`config.mk`:
```
export PLATFORM = asap7
export DESIGN_NAME = pwm_duty_sequencer
export DESIGN_NICKNAME = d
export VERILOG_FILES = /design/src/rtl/pwm_pkg.sv /design/src/rtl/pwm_out_bank.sv /design/src/rtl/pwm_duty_sequencer.sv
export SDC_FILE = /design/constraint.sdc
export NUM_CORES = 1
export LEC_CHECK = 0
export BUFFER_PORTS_ARGS = -buffer_cell BUFx2_ASAP7_75t_R
export CORE_MARGIN = 1.2
export CORE_UTILIZATION = 60
export CORNER = TC
export DETAILED_ROUTE_END_ITERATION = 12
export GPL_ROUTABILITY_DRIVEN = 0
export PLACE_DENSITY_LB_ADDON = 0.05
export SLEW_MARGIN = 15
export SYNTH_ARGS = -nofsm -noshare
export SYNTH_HDL_FRONTEND = slang
export SYNTH_SLANG_ARGS = --single-unit
```
`constraint.sdc`:
```
# times in ps, capacitances in fF
create_clock -name clk -period 625 [get_ports clk]
set_input_delay 93.75 -clock clk [delete_from_list [all_inputs] [get_ports clk]]
set_output_delay 93.75 -clock clk [all_outputs]
set_load 1 [all_outputs]
```
`src/rtl/pwm_pkg.sv`:
```
// Shared types and defaults for the LED PWM duty sequencer.
package pwm_pkg;

  typedef enum logic [1:0] {
    MODE_ROTATE  = 2'd0,
    MODE_BREATHE = 2'd1,
    MODE_HOLD    = 2'd2
  } mode_e;

  typedef enum logic {
    S_IDLE = 1'b0,
    S_RUN  = 1'b1
  } state_e;

  localparam int N_CH_DEF   = 10;
  localparam int PERIOD_DEF = 100;
  localparam int DUTY_W_DEF = $clog2(PERIOD_DEF + 1);

  // Duty word for the default period; parameterized instances size their own.
  typedef logic [DUTY_W_DEF-1:0] duty_t;

  // Raw mode pins to pattern kind; both upper encodings mean hold.
  function automatic mode_e decode_mode(input logic [1:0] m);
    case (m)
      2'd0:    return MODE_ROTATE;
      2'd1:    return MODE_BREATHE;
      default: return MODE_HOLD;
    endcase
  endfunction

endpackage

```
`src/rtl/pwm_out_bank.sv`:
```
// Shared PWM period counter and per-channel comparators with registered outputs.
module pwm_out_bank #(
  parameter int N_CH   = 10,
  parameter int PERIOD = 100,
  parameter int DW     = $clog2(PERIOD + 1)
) (
  input  logic                      clk,
  input  logic                      rst_n,
  input  logic [N_CH-1:0][DW-1:0]   duty,
  output logic [N_CH-1:0]           pwm_o
);

  logic [DW-1:0]   per_cnt_q, per_cnt_d;
  logic [N_CH-1:0] pwm_q, pwm_d;

  // Period counter wraps at PERIOD-1; duty 0 never matches, duty PERIOD always does.
  always_comb begin
    per_cnt_d = (per_cnt_q == DW'(PERIOD - 1)) ? '0 : per_cnt_q + DW'(1);
    pwm_d     = '0;
    for (int i = 0; i < N_CH; i++) pwm_d[i] = (per_cnt_q < duty[i]);
  end

  // Counter and output register; outputs drive board pins directly.
  always_ff @(posedge clk or negedge rst_n) begin
    if (!rst_n) begin
      per_cnt_q <= '0;
      pwm_q     <= '0;
    end else begin
      per_cnt_q <= per_cnt_d;
      pwm_q     <= pwm_d;
    end
  end

  assign pwm_o = pwm_q;

endmodule

```
`src/rtl/pwm_duty_sequencer.sv`:
```
// Duty-table owner: step-rate FSM/divider, rotate/breathe/hold patterns, cfg write port.
module pwm_duty_sequencer
  import pwm_pkg::*;
#(
  parameter int N_CH     = N_CH_DEF,
  parameter int PERIOD   = PERIOD_DEF,
  parameter int STEP_DIV = 25_000_000,
  parameter int BR_INC   = 10
) (
  input  logic                          clk,
  input  logic                          rst_n,
  input  logic                          en,
  input  logic                          dir,
  input  logic [1:0]                    mode,
  input  logic                          cfg_valid,
  output logic                          cfg_ready,
  input  logic [3:0]                    cfg_ch,
  input  logic [$clog2(PERIOD+1)-1:0]   cfg_duty,
  output logic                          cfg_err,
  output logic                          step,
  output logic [N_CH-1:0]               pwm_o
);

  localparam int DW = $clog2(PERIOD + 1);
  localparam int CW = $clog2(STEP_DIV);

  typedef logic [N_CH-1:0][DW-1:0] table_t;

  // Power-on ramp: channel i starts at i*PERIOD/N_CH.
  function automatic table_t reset_table();
    table_t t;
    for (int i = 0; i < N_CH; i++) t[i] = DW'(i * PERIOD / N_CH);
    return t;
  endfunction

  state_e        state_q, state_d;
  mode_e         last_mode_q, last_mode_d;
  mode_e         mode_cur;
  logic [CW-1:0] div_q, div_d;
  table_t        duty_q, duty_d;
  table_t        rot_l, rot_r, br_val;
  logic          br_up_q, br_up_d;
  logic          step_q, step_d;
  logic          err_q, err_d;
  logic          tick, up, hit_top, hit_bot;

  assign cfg_ready = rst_n;

  // Candidate tables for every pattern; the next-state block picks one on tick.
  always_comb begin
    logic [DW:0] sum, diff;
    sum      = '0;
    diff     = '0;
    mode_cur = decode_mode(mode);
    tick     = (state_q == S_RUN) && en && (div_q == CW'(STEP_DIV - 1));
    // Re-entering breathe always starts by ramping up.
    up       = (last_mode_q != MODE_BREATHE) ? 1'b1 : br_up_q;
    hit_top  = 1'b0;
    hit_bot  = 1'b0;
    rot_l    = '0;
    rot_r    = '0;
    br_val   = '0;
    for (int i = 0; i < N_CH; i++) begin
      rot_l[i] = duty_q[(i + 1) % N_CH];
      rot_r[i] = duty_q[(i + N_CH - 1) % N_CH];
      sum      = {1'b0, duty_q[i]} + (DW+1)'(BR_INC);
      diff     = {1'b0, duty_q[i]} - (DW+1)'(BR_INC);
      if (up) br_val[i] = (sum > (DW+1)'(PERIOD)) ? DW'(PERIOD) : sum[DW-1:0];
      else    br_val[i] = diff[DW] ? '0 : diff[DW-1:0];
      hit_top = hit_top | (br_val[i] == DW'(PERIOD));
      hit_bot = hit_bot | (br_val[i] == '0);
    end
  end

  // FSM, divider, pattern step, then cfg write (write overrides the stepped table).
  always_comb begin
    state_d     = state_q;
    div_d       = div_q;
    duty_d      = duty_q;
    br_up_d     = br_up_q;
    last_mode_d = last_mode_q;
    step_d      = tick;
    err_d       = 1'b0;
    case (state_q)
      S_IDLE: begin
        div_d = '0;
        if (en) state_d = S_RUN;
      end
      S_RUN: begin
        if (!en) begin
          state_d = S_IDLE;
          div_d   = '0;
        end else begin
          div_d = tick ? '0 : div_q + CW'(1);
        end
      end
      default: state_d = S_IDLE;
    endcase
    if (tick) begin
      last_mode_d = mode_cur;
      case (mode_cur)
        MODE_ROTATE:  duty_d = dir ? rot_l : rot_r;
        MODE_BREATHE: begin
          duty_d  = br_val;
          br_up_d = up ? !hit_top : hit_bot;
        end
        default: ;
      endcase
    end
    if (cfg_valid && cfg_ready) begin
      if (int'(cfg_ch) >= N_CH) err_d = 1'b1;
      else begin
        for (int i = 0; i < N_CH; i++)
          if (cfg_ch == 4'(i))
            duty_d[i] = (cfg_duty > DW'(PERIOD)) ? DW'(PERIOD) : cfg_duty;
      end
    end
  end

  // State register; async reset drops any in-flight step or write.
  always_ff @(posedge clk or negedge rst_n) begin
    if (!rst_n) begin
      state_q     <= S_IDLE;
      div_q       <= '0;
      duty_q      <= reset_table();
      br_up_q     <= 1'b1;
      last_mode_q <= MODE_ROTATE;
      step_q      <= 1'b0;
      err_q       <= 1'b0;
    end else begin
      state_q     <= state_d;
      div_q       <= div_d;
      duty_q      <= duty_d;
      br_up_q     <= br_up_d;
      last_mode_q <= last_mode_d;
      step_q      <= step_d;
      err_q       <= err_d;
    end
  end

  assign step    = step_q;
  assign cfg_err = err_q;

  pwm_out_bank #(.N_CH(N_CH), .PERIOD(PERIOD), .DW(DW)) u_bank (
    .clk   (clk),
    .rst_n (rst_n),
    .duty  (duty_q),
    .pwm_o (pwm_o)
  );

endmodule

```
=== Word level (Yosys, flattened, before mapping) ===
Index checks and enable logic that the tools add are counted.

* Add/subtract/negate cells: 22
* $lt $le $gt $ge: 22
* Eq/ne operators: 24
* Mux-type cells: 56
* Bitwise logic cells: 19
* Reductions and logical operators: 18

{| class="wikitable"
|+ Operator list
! operator !! count
|-
| $mux W7 || 42
|-
| $mux W70 || 4
|-
| $pmux W70 S2 || 1
|-
| $add A7 B4 Y8 const B || 10
|-
| $gt A8 B7 Y1 const B || 10
|-
| $sub A7 B4 Y8 const B || 10
|-
| $eq A7 B7 Y1 const B || 11
|-
| $logic_not A7 Y1 || 10
|-
| $lt A7 B7 Y1 || 10
|-
| $mux W25 || 2
|-
| $pmux W25 S2 || 1
|-
| $add A25 B1 Y25 const B || 1
|-
| $eq A25 B25 Y1 const B || 1
|-
| $or A1 B1 Y1 || 18
|-
| $eq A4 B3 Y1 const B || 4
|-
| $eq A4 B2 Y1 const B || 2
|-
| $eq A4 B4 Y1 const B || 2
|-
| $add A7 B1 Y7 const B || 1
|-
| $gt A7 B7 Y1 const B || 1
|-
| $mux W1 || 5
|-
| $eq A2 B1 Y1 const B || 2
|-
| $eq A4 B1 Y1 const B || 1
|-
| $ge A4 B4 Y1 const B || 1
|-
| $logic_not A2 Y1 || 2
|-
| 7 further kinds || 9
|}

* Register bits after elaboration: 118
* Input port bits: 18
* Output and inout port bits: 13
* Logic and storage cells: 179

=== Depth between registers and ports, before layout ===
Gate-level depths: netlist of run 1.

* Depth in word-level cells: 16
* Depth in mapped cells: 12

=== Cells and area by module ===
A second synthesis of run 1 with hierarchy kept.

* Cells, all modules: 1539
* Area, all modules: 184.554 µm²

{| class="wikitable"
|+ Modules (own cells, without submodules)
! module !! times used !! cells each !! area an instance (µm²) !! seq. area each (µm²)
|-
| pwm_duty_sequencer || 1 || 1337 || 158.397 || 38.287
|-
| pwm_out_bank || 1 || 202 || 26.157 || 6.444
|}

=== Worst setup path after synthesis of run 1 ===
No wires, ideal clock.

* Kind: register to register
* Start point: reg div_q[0]
* End point: reg div_q[21]
* Setup time: 19.7 ps
* Arrival time: 453.5 ps
* Required time: 605.3 ps
* Slack: 151.7 ps
* Cell stages (with the launch flop): 12
* Path buffers: 2
* Period minus slack after synthesis: 473.3 ps
* Path through: DFFASRHQNx1 > OR5x1 > OR2x2 > BUFx3 > OR4x1 > OR5x1 > OR3x1 > BUFx6f > OR2x2 > OR3x1 > NAND2x1 > OA211x2

* Longest elaborated chain between the ends: 5
* Elaborated cells on any way between the ends: 6

{| class="wikitable"
|+ Ends and longest elaborated chain
! what !! line !! RTL
|-
| start: declaration || pwm_duty_sequencer.sv:39 || <nowiki>logic [CW-1:0] div_q, div_d;</nowiki>
|-
| start signal: assignment || pwm_duty_sequencer.sv:132 || <nowiki>div_q <= div_d;</nowiki>
|-
| branches (longest 2 deep; another with $add A25 B1 Y25) || - ||
|-
| $mux W25 * || pwm_duty_sequencer.sv:94 || <nowiki>div_d = tick ? '0 : div_q + CW'(1);</nowiki>
|-
| $mux W25 * || pwm_duty_sequencer.sv:90 || <nowiki>if (!en) begin</nowiki>
|-
| $pmux W25 S2 * || pwm_duty_sequencer.sv:84 || <nowiki>case (state_q)</nowiki>
|-
| via div_d[21] || pwm_duty_sequencer.sv:39 ||
|}

Mark *: on every way through the listed nets, which the timed path passes.
A chain may end at the register's enable or synchronous reset.

==> results.sh, run 1 <==
export IMPL_multi_input_area_um2=109
export IMPL_start_util_pct=61.2
export IMPL_yosysSeqAreaShare_pct=26.6
export IMPL_ys_ff_latch=118
export IMPL_ant_nets=0
export IMPL_overflow=0
export IMPL_core_area_um2=275
export IMPL_worstPathRequired_ps=691
export IMPL_fp_dieW_um=19.1
export IMPL_r2r_start="div_q[1]"
export IMPL_m3_usage_pct=30.0
export IMPL_finalMaxSlewViolations=0
export IMPL_grt_pass1_wl_um=6980
export IMPL_post_synth_top_count_cell="AO21x1"
export IMPL_clock_sinks=118
export IMPL_drtPass1Iterations=4
export IMPL_path_clk_slew_ps=22
export IMPL_dieArea_um2=366
export IMPL_startpoint="div_q[1]"
export IMPL_endpoint_kind="flip-flop"
export IMPL_wl_per_cell_um=2.91
export IMPL_cts_setup_buffers=0
export IMPL_synth_top_area_share_pct=26.6
export IMPL_status="completed"
export IMPL_place_area_um2=172
export IMPL_grt_total_usage_pct=15.3
export IMPL_grt_max_degree=92
export IMPL_cts_tree="built"
export IMPL_slew_headroom_pct=27.3
export IMPL_yosys_top_cells_count="AO21x1 (155), NAND2x1 (123), INVx1 (122)"
export IMPL_route_detailed_drc=0
export IMPL_synth_area_leaders="DFFASRHQNx1 (27%), AO21x1 (8.1%), OA211x2 (7.7%)"
export IMPL_cts_buffers=17
export IMPL_yosysTopAreaCell="DFFASRHQNx1"
export IMPL_min_period_over_period_pct=78.9
export IMPL_fin_hold_ws_ps=8.09
export IMPL_holdBufCountCts=0
export IMPL_start_kind="flip-flop"
export IMPL_tns_ps=0
export IMPL_rsz0062_at_grt="no"
export IMPL_power_leakage_nw=134
export IMPL_async_flop_share_pct=100
export IMPL_setup_viol=0
export IMPL_syn_cell_area_um2=168
export IMPL_min_period_ps=493
export IMPL_num_vias=14699
export IMPL_m4_usage_pct=4.94
export IMPL_ys_types=37
export IMPL_stdcell_count=1617
export IMPL_skew_ps=9.40
export IMPL_syn_to_final_growth_pct=5.48
export IMPL_final_util_pct=64.6
export IMPL_worst_pin_slew_ps=233
export IMPL_antennaDiodeCount=0
export IMPL_clockRootBuffer="BUFx4"
export IMPL_fin_nets=1500
export IMPL_syn_inst=1421
export IMPL_placement_io_buffers=30
export IMPL_htreeDepth=4
export IMPL_grt_use_m2_pct=37.1
export IMPL_dp_hpwl_um=3220
export IMPL_crit_type="flip-flop to flip-flop"
export IMPL_hold_path_class="primary input to asynchronous set/reset pin"
export IMPL_ir_worst_vdd_mv=2.88
export IMPL_ios=31
export IMPL_stdcell_area_um2=177
export IMPL_syn_area_per_cell_um2=0.118
export IMPL_yosys_warnings=1
export IMPL_place_inst=1585
export IMPL_num_rows=61
export IMPL_synth_ff_type="DFFASRHQNx1"
export IMPL_maxCapViolations=0
export IMPL_crit_path_max_fanout=49
export IMPL_drt_wl_total_um=4710
export IMPL_fmax_mhz=2030
export IMPL_critPathArrivalTime_ps=560
export IMPL_vias_per_cell=9.09
export IMPL_final_fill_count=1559
export IMPL_regArea_um2=44.7
export IMPL_power_density_mw_per_mm2=6030
export IMPL_insertion_delay_ps=90
export IMPL_reg2reg_slack_ps=132
export IMPL_cts_resized=0
export IMPL_drive_gt1_share_pct=32.5
export IMPL_cts_max_path_buffers=2
export IMPL_first_iter_violations=546
export IMPL_fp_dieH_um=19.1
export IMPL_grt_pass1_vias=11995
export IMPL_hold_violations=0
export IMPL_busiest_layer="M2"
-- through the flow --
stage	power, mW	worst slack, ps
after global routing	1.10	122
final	1.07	132
after CTS	1.06	133
after floorplan	0.751	152
after global placement	0.804	140
after detailed placement	0.806	136
-- state kept, by name, indices dropped and copies added (netlist names) --
name and flops:
duty_q 70, u_bank.per_cnt_q 7, br_up_q 1, last_mode_q 2
state_q 1, step 1, cfg_err 1, u_bank.pwm_o 10
div_q 25
-- routing by layer --
metal	routed length [um]	vias up
M7	0	-
M6	2	0
M5	94	2
M4	793	122
M3	2260	1453
M2	1560	8042
M1	-	5080
-- power breakdown --
group	total, mW	switching, mW	internal, mW
Clock	0.254	0.126	0.128
Combinational	0.504	0.234	0.271
Sequential	0.311	0.0902	0.221
-- cell type report --
type	instances	share of cell area, %
Sequential cell	118	25.2
Multi-Input combinational cell	1060	61.6
Timing Repair Buffer	45	2.06
Inverter	122	3.02
Clock buffer	17	1.90
Clock inverter	15	1.31
Tap cell	122	2.00
Tie cell	118	2.91
-- path summary, 6_finish.rpt --
kind                              end  cells after the start
max                        duty_q[39]                      8
min                           cfg_err                      1
max reg2reg                duty_q[39]                      8
min reg2reg                  div_q[4]                      2
max in group asynchronous  duty_q[16]                      3
min in group clk              state_q                      1
-- critical path, cell delays in order (launching register included) --
cell and delay (ps):
DFFASRHQNx1 74, OR5x1 61, OR2x2 39, OR5x1 64, OR2x2 99, BUFx3 64, NAND2x1 17, OA211x2 30
AO21x1 17
-- cell usage in the layout, fill, tap and decap left out, types with 19 or more instances in the layout --
cell type      n
MAJx2         59
AND3x1        76
OR3x1         73
OR2x2         41
NAND2x1      123
AO221x1       23
NOR2x1        52
OA211x2      111
OAI21x1       19
AND4x1        29
INVx1        121
BUFx2         28
TIEHIx1      118
AO21x1       155
AOI21x1       19
OA21x2        86
AND2x2        71
XNOR2x2       23
DFFASRHQNx1  118
-- cell families (layout without fill, tap and decap cells) --
logic type,after synthesis,after routing,synth area share [%]
AO/OA/AOI/OAI,457,457,29.5
XOR/XNOR,33,33,3.15
adder cells (fa/ha/maj),59,59,4.60
buffers and inverters,242,199,8.42
flip-flops,118,118,26.6
other,1,118,0.0260
AND/OR/NAND/NOR,511,511,27.7
Power figures use the tool's default switching activity.
==> run 2: changes to the inputs <==
--- a/config.mk
+++ b/config.mk
@@ -7,7 +7,7 @@
 export LEC_CHECK = 0
 export BUFFER_PORTS_ARGS = -buffer_cell BUFx2_ASAP7_75t_R
 export CORE_MARGIN = 1.2
-export CORE_UTILIZATION = 60
+export CORE_UTILIZATION = 58
 export CORNER = TC
 export DETAILED_ROUTE_END_ITERATION = 12
 export GPL_ROUTABILITY_DRIVEN = 0
==> constraint.sdc (replaced) <==
# times in ps, capacitances in fF
create_clock -name clk -period 450 [get_ports clk]
set_input_delay 67.5 -clock clk [delete_from_list [all_inputs] [get_ports clk]]
set_output_delay 67.5 -clock clk [all_outputs]
set_load 1 [all_outputs]
==> run 2 against run 1 <==
Clock skew decreased by 3.8 ps. Via count increased by 0.46%. Critical endpoint is now div_q[21]. Design area increased by 1.9%. Setup slack got worse by 110 ps. Critical path type unchanged.
==> results.sh, run 2 (synthesis results as in run 1) <==
export IMPL_fin_nets=1544
export IMPL_fp_dieH_um=19.4
export IMPL_multi_input_area_um2=109
export IMPL_rsz0062_at_grt="no"
export IMPL_worstPathRequired_ps=521
export IMPL_skew_ps=5.64
export IMPL_drtPass1Iterations=4
export IMPL_grt_max_degree=84
export IMPL_min_period_ps=432
export IMPL_route_detailed_drc=0
export IMPL_worst_pin_slew_ps=228
export IMPL_endpoint_kind="flip-flop"
export IMPL_placement_io_buffers=30
export IMPL_setup_viol=0
export IMPL_cts_buffers=17
export IMPL_place_inst=1628
export IMPL_dp_hpwl_um=3370
export IMPL_drt_wl_total_um=4760
export IMPL_num_rows=62
export IMPL_ios=31
export IMPL_start_kind="flip-flop"
export IMPL_grt_pass1_vias=12124
export IMPL_start_util_pct=59.3
export IMPL_maxCapViolations=0
export IMPL_hold_violations=0
export IMPL_fp_dieW_um=19.4
export IMPL_drive_gt1_share_pct=34.4
export IMPL_first_iter_violations=513
export IMPL_status="completed"
export IMPL_num_vias=14767
export IMPL_clock_sinks=118
export IMPL_hold_path_class="primary input to asynchronous set/reset pin"
export IMPL_grt_total_usage_pct=14.9
export IMPL_final_common_cell="AO21x1"
export IMPL_overflow=0
export IMPL_fmax_mhz=2310
export IMPL_tns_ps=0
export IMPL_ir_worst_vdd_mv=2.89
export IMPL_wl_per_cell_um=2.86
export IMPL_finalMaxSlewViolations=0
export IMPL_power_density_mw_per_mm2=8250
export IMPL_insertion_delay_ps=87
export IMPL_cts_max_path_buffers=2
export IMPL_slew_headroom_pct=28.6
export IMPL_critPathArrivalTime_ps=503
export IMPL_crit_type="flip-flop to flip-flop"
export IMPL_crit_family="simple AND/OR/NAND/NOR gates"
export IMPL_antennaDiodeCount=0
export IMPL_dieArea_um2=378
export IMPL_clockRootBuffer="BUFx4"
export IMPL_worst_path_largest_cell_delay_ps=70
export IMPL_crit_path_max_fanout=8
export IMPL_power_leakage_nw=141
export IMPL_ant_nets=0
export IMPL_cts_tree="built"
export IMPL_path_clk_slew_ps=16
export IMPL_grt_pass1_wl_um=7090
export IMPL_cp_num_buf_inv=0
export IMPL_cp_cell_sequence="OR5x1 -> OR2x2 -> OR4x1 -> OR5x1 -> OR3x1 -> OR2x6 -> OR3x1 -> NAND2x1 -> OA211x2"
export IMPL_regMostFlops="duty_q"
export IMPL_largest_reg_flops=70
export IMPL_final_fill_count=1654
export IMPL_regArea_um2=44.7
export IMPL_vias_per_cell=8.89
export IMPL_final_cell_mix="AO21x1 (155), NAND2x1 (123), INVx1 (121)"
export IMPL_stdcell_count=1662
export IMPL_min_period_over_period_pct=96.1
export IMPL_crit_slowest_cell="DFFASRHQNx1"
export IMPL_core_area_um2=284
export IMPL_htreeDepth=4
export IMPL_syn_to_final_growth_pct=7.46
## run 2: changes by cell type in the layout (fill, tap and decap cells not counted), sizes merged
cell	change
INV	+1
BUF	+45
CKINVDC	-3
## run 2: worst reg2reg max path, stage delays in order, from the launching register on
cell and delay, ps:
DFFASRHQNx1 70, OR5x1 59, OR2x2 39, OR4x1 52, OR5x1 49, OR3x1 42
OR2x6 33, OR3x1 32, NAND2x1 12, OA211x2 28
## run 2: path summary, 6_finish.rpt
kind	to	slack [ps]	start	cells past startpoint
min reg2reg	div_q[4]	70	div_q[4]	2
min in group clk	duty_q[45]	7	cfg_duty[3]	3
max	div_q[21]	18	div_q[2]	9
max in group asynchronous	duty_q[24]	196	rst_n	4
max reg2reg	div_q[21]	18	div_q[2]	9
min	u_bank.pwm_o[5]	6	rst_n	2
## run 2: per-stage QoR
stage | hold WS [ps] | cell area, um2 | util (%) | total power [mW] | setup slack [ps]
after global placement | 70.3 | 176 | 61.9 | 1.14 | 21.6
final | 5.97 | 181 | 63.7 | 1.49 | 17.7
after global routing | 0.174 | 181 | 63.7 | 1.53 | 8.60
after floorplan | 40.8 | 173 | - | 1.04 | -0.774
after detailed placement | 70.6 | 176 | 61.9 | 1.15 | 20.5
after CTS | 0.938 | 181 | 63.7 | 1.48 | 21.6
## run 2: area by class of cell
| cell class | count | area share (%) |
|---|---|---|
| clock buffers | 18 | 1.98 |
| clock inverters | 13 | 0.677 |
| inverters | 122 | 2.96 |
| multi-input cells | 1060 | 60.5 |
| flip-flops and latches | 118 | 24.7 |
| well taps | 124 | 2.00 |
| tie cells | 118 | 2.86 |
| repair buffers | 89 | 4.29 |
## run 2: power by group
group	internal, mW	switching, mW	leakage (nW)
sequential	0.307	0.0867	19.8
clock	0.180	0.153	6.82
combinational	0.395	0.371	114
## run 2: timing repair
action,in CTS,in global routing
resized for setup,0,0
endpoints found under the hold margin,12,0
hold buffers,3,0
setup buffers,0,0
## run 2: metal layers
metal / GRT usage, % / wire (um) / vias to the layer above
M1: - / - / 5167
M2: 34.9 / 1600 / 8162
M3: 30.4 / 2380 / 1370
M4: 4.84 / 713 / 68
M5: 2.29 / 60 / 0
M6: 0 / 0 / 0
M7: 0 / 0 / -
==> run 3: changes to the inputs <==
--- a/config.mk
+++ b/config.mk
@@ -6,7 +6,7 @@
 export NUM_CORES = 1
 export LEC_CHECK = 0
 export BUFFER_PORTS_ARGS = -buffer_cell BUFx2_ASAP7_75t_R
-export CORE_MARGIN = 1.2
+export CORE_MARGIN = 1.5
 export CORE_UTILIZATION = 58
 export CORNER = TC
 export DETAILED_ROUTE_END_ITERATION = 12
==> run 3 against run 2 <==
First-iteration DRC count down 20%. Hold slack worse by 0.69 ps. Cell count up 0.60%. Clock skew up 2.1 ps. Die area up 6.3%. Setup slack better by 11 ps. Non-clock buffer count up 9. Clock power up 5%. Design area up 1.5%. Combinational power up 0.5%. Critical endpoint unchanged. Largest power group unchanged.
==> results.sh, run 3 (synthesis results as in run 1) <==
export IMPL_fin_nets=1553
export IMPL_slew_headroom_pct=39.8
export IMPL_antennaDiodeCount=0
export IMPL_min_period_over_period_pct=93.5
export IMPL_vias_per_cell=8.85
export IMPL_grt_total_usage_pct=13.7
export IMPL_finalMaxSlewViolations=0
export IMPL_final_common_cell="AO21x1"
export IMPL_fmax_mhz=2380
export IMPL_clockRootBuffer="BUFx4"
export IMPL_p_total_mw=1.51
export IMPL_start_util_pct=59.1
export IMPL_ir_worst_vdd_mv=2.82
export IMPL_setup_ws_ps=29.1
export IMPL_worst_pin_slew_ps=193
export IMPL_clock_sinks=118
export IMPL_insertion_delay_ps=89
export IMPL_wl_m4_um=750
export IMPL_power_leakage_nw=143
export IMPL_reg2reg_slack_ps=29
export IMPL_worstPathRequired_ps=517
export IMPL_syn_to_final_growth_pct=9.02
export IMPL_critPathArrivalTime_ps=488
export IMPL_hold_path_class="primary input to flip-flop"
export IMPL_grt_pass1_vias=12410
export IMPL_dr_wl_m3_um=2340
export IMPL_core_area_um2=285
export IMPL_grt_pass1_wl_um=7020
export IMPL_crit_path_max_fanout=6
export IMPL_drtPass1Iterations=4
export IMPL_power_density_mw_per_mm2=8230
export IMPL_cts_buffers=17
export IMPL_ant_nets=0
export IMPL_placement_io_buffers=30
export IMPL_min_period_ps=421
export IMPL_cp_cell_sequence="OR5x1 -> OR2x6 -> OR4x1 -> OR5x1 -> OR3x1 -> OR2x6 -> OR3x1 -> NAND2x1 -> OA211x2"
export IMPL_ios=31
export IMPL_fp_dieW_um=20.0
export IMPL_dp_slack_ps=20.8
export IMPL_largest_reg_flops=70
export IMPL_swShare_pct=41.7
export IMPL_path_clk_slew_ps=17
export IMPL_status="completed"
export IMPL_num_vias=14796
export IMPL_drt_wl_total_um=4740
export IMPL_final_util_pct=64.4
export IMPL_final_fill_count=1580
export IMPL_endpoint_kind="flip-flop"
export IMPL_p_seq_share_pct=25.9
export IMPL_final_cell_mix="AO21x1 (155), NAND2x1 (123), INVx1 (121)"
export IMPL_first_iter_violations=411
export IMPL_route_detailed_drc=0
export IMPL_power_internal_mw=0.880
export IMPL_crit_slowest_cell="OR5x1"
export IMPL_skew_ps=7.79
export IMPL_setup_viol=0
export IMPL_wl_m2_um=1560
export IMPL_regMostFlops="duty_q"
export IMPL_cts_max_path_buffers=2
export IMPL_dieArea_um2=401
export IMPL_overflow=0
export IMPL_pwr_share_comb_pct=50.9
export IMPL_dp_hpwl_um=3330
export IMPL_cts_tree="built"
export IMPL_p_switching_mw=0.630
export IMPL_crit_type="flip-flop to flip-flop"
export IMPL_hold_violations=0
export IMPL_rsz0062_at_grt="no"
export IMPL_num_rows=62
export IMPL_grt_max_degree=70
export IMPL_htreeDepth=4
export IMPL_fp_dieH_um=20.0
export IMPL_start_kind="flip-flop"
export IMPL_wl_per_cell_um=2.83
export IMPL_maxCapViolations=0
export IMPL_worst_path_largest_cell_delay_ps=61
export IMPL_drive_gt1_share_pct=34.8
export IMPL_power_frac_clock_pct=23.2
## run 3: cell count changes in the layout (fill, tap and decap cells not counted), sizes merged
| cell | delta |
|---|---|
| BUF | +8 |
| CKINVDC | +7 |
| INV | -5 |
## run 3: repair_timing
item / 4_1_cts / 5_1_grt
endpoints found under the setup margin: 0 / 14
setup buffers: 0 / 6
hold buffers: 1 / 1
endpoints found under the hold margin: 2 / 1
resized for setup: 0 / 3
## run 3: final cells by class
class	count	area, um2	share of cell area, %
Clock buffer	17	3.37	1.84
Timing Repair Buffer	98	8.56	4.67
Sequential cell	118	44.7	24.4
Multi-Input combinational cell	1060	110	59.7
Tap cell	124	3.62	1.97
Clock inverter	15	3.11	1.69
Inverter	122	5.35	2.92
Tie cell	118	5.16	2.81
## run 3: final timing paths
check | from | end | cells after the start
hold reg to reg | state_q | div_q[5] | 2
max in group asynchronous | rst_n | br_up_q | 2
hold / removal | cfg_duty[3] | duty_q[45] | 3
min in group asynchronous | rst_n | duty_q[42] | 2
setup / recovery | div_q[4] | div_q[21] | 9
setup reg to reg | div_q[4] | div_q[21] | 9
## run 3: critical path, delay by kind of cell, from the launching register on
kind	cells	cell delay, ps
simple gates	8	309
flops	1	61
compound gates	1	28
## run 3: through the flow
stage	hold slack [ps]	setup TNS, ps	instance area [um2]	cells
after floorplan	40.8	-0.774	173	1538
after global placement	68.5	0	176	1632
after detailed placement	68.7	0	176	1632
after CTS	0.197	0	183	1665
after global routing	1.73	0	183	1672
final	5.29	0	183	1672
## run 3: per-layer routing
layer | vias up | part of all wire (%) | track usage, %
M3 | 1419 | 49 | 27.9
M4 | 98 | 16 | 4.55
M5 | 0 | 1.7 | 2.12
M1 | 5186 | - | -
M6 | 0 | 0 | 0
M7 | - | 0 | 0
M2 | 8093 | 33 | 32.2
## run 3: power by group through the flow
stage | Sequential, mW | Combinational [mW] | Clock [mW]
floorplan | 0.343 | 0.700 | 0
global placement | 0.395 | 0.751 | 0
detailed placement | 0.395 | 0.753 | 0
CTS | 0.389 | 0.756 | 0.349
global route | 0.394 | 0.793 | 0.362
finish | 0.392 | 0.769 | 0.350
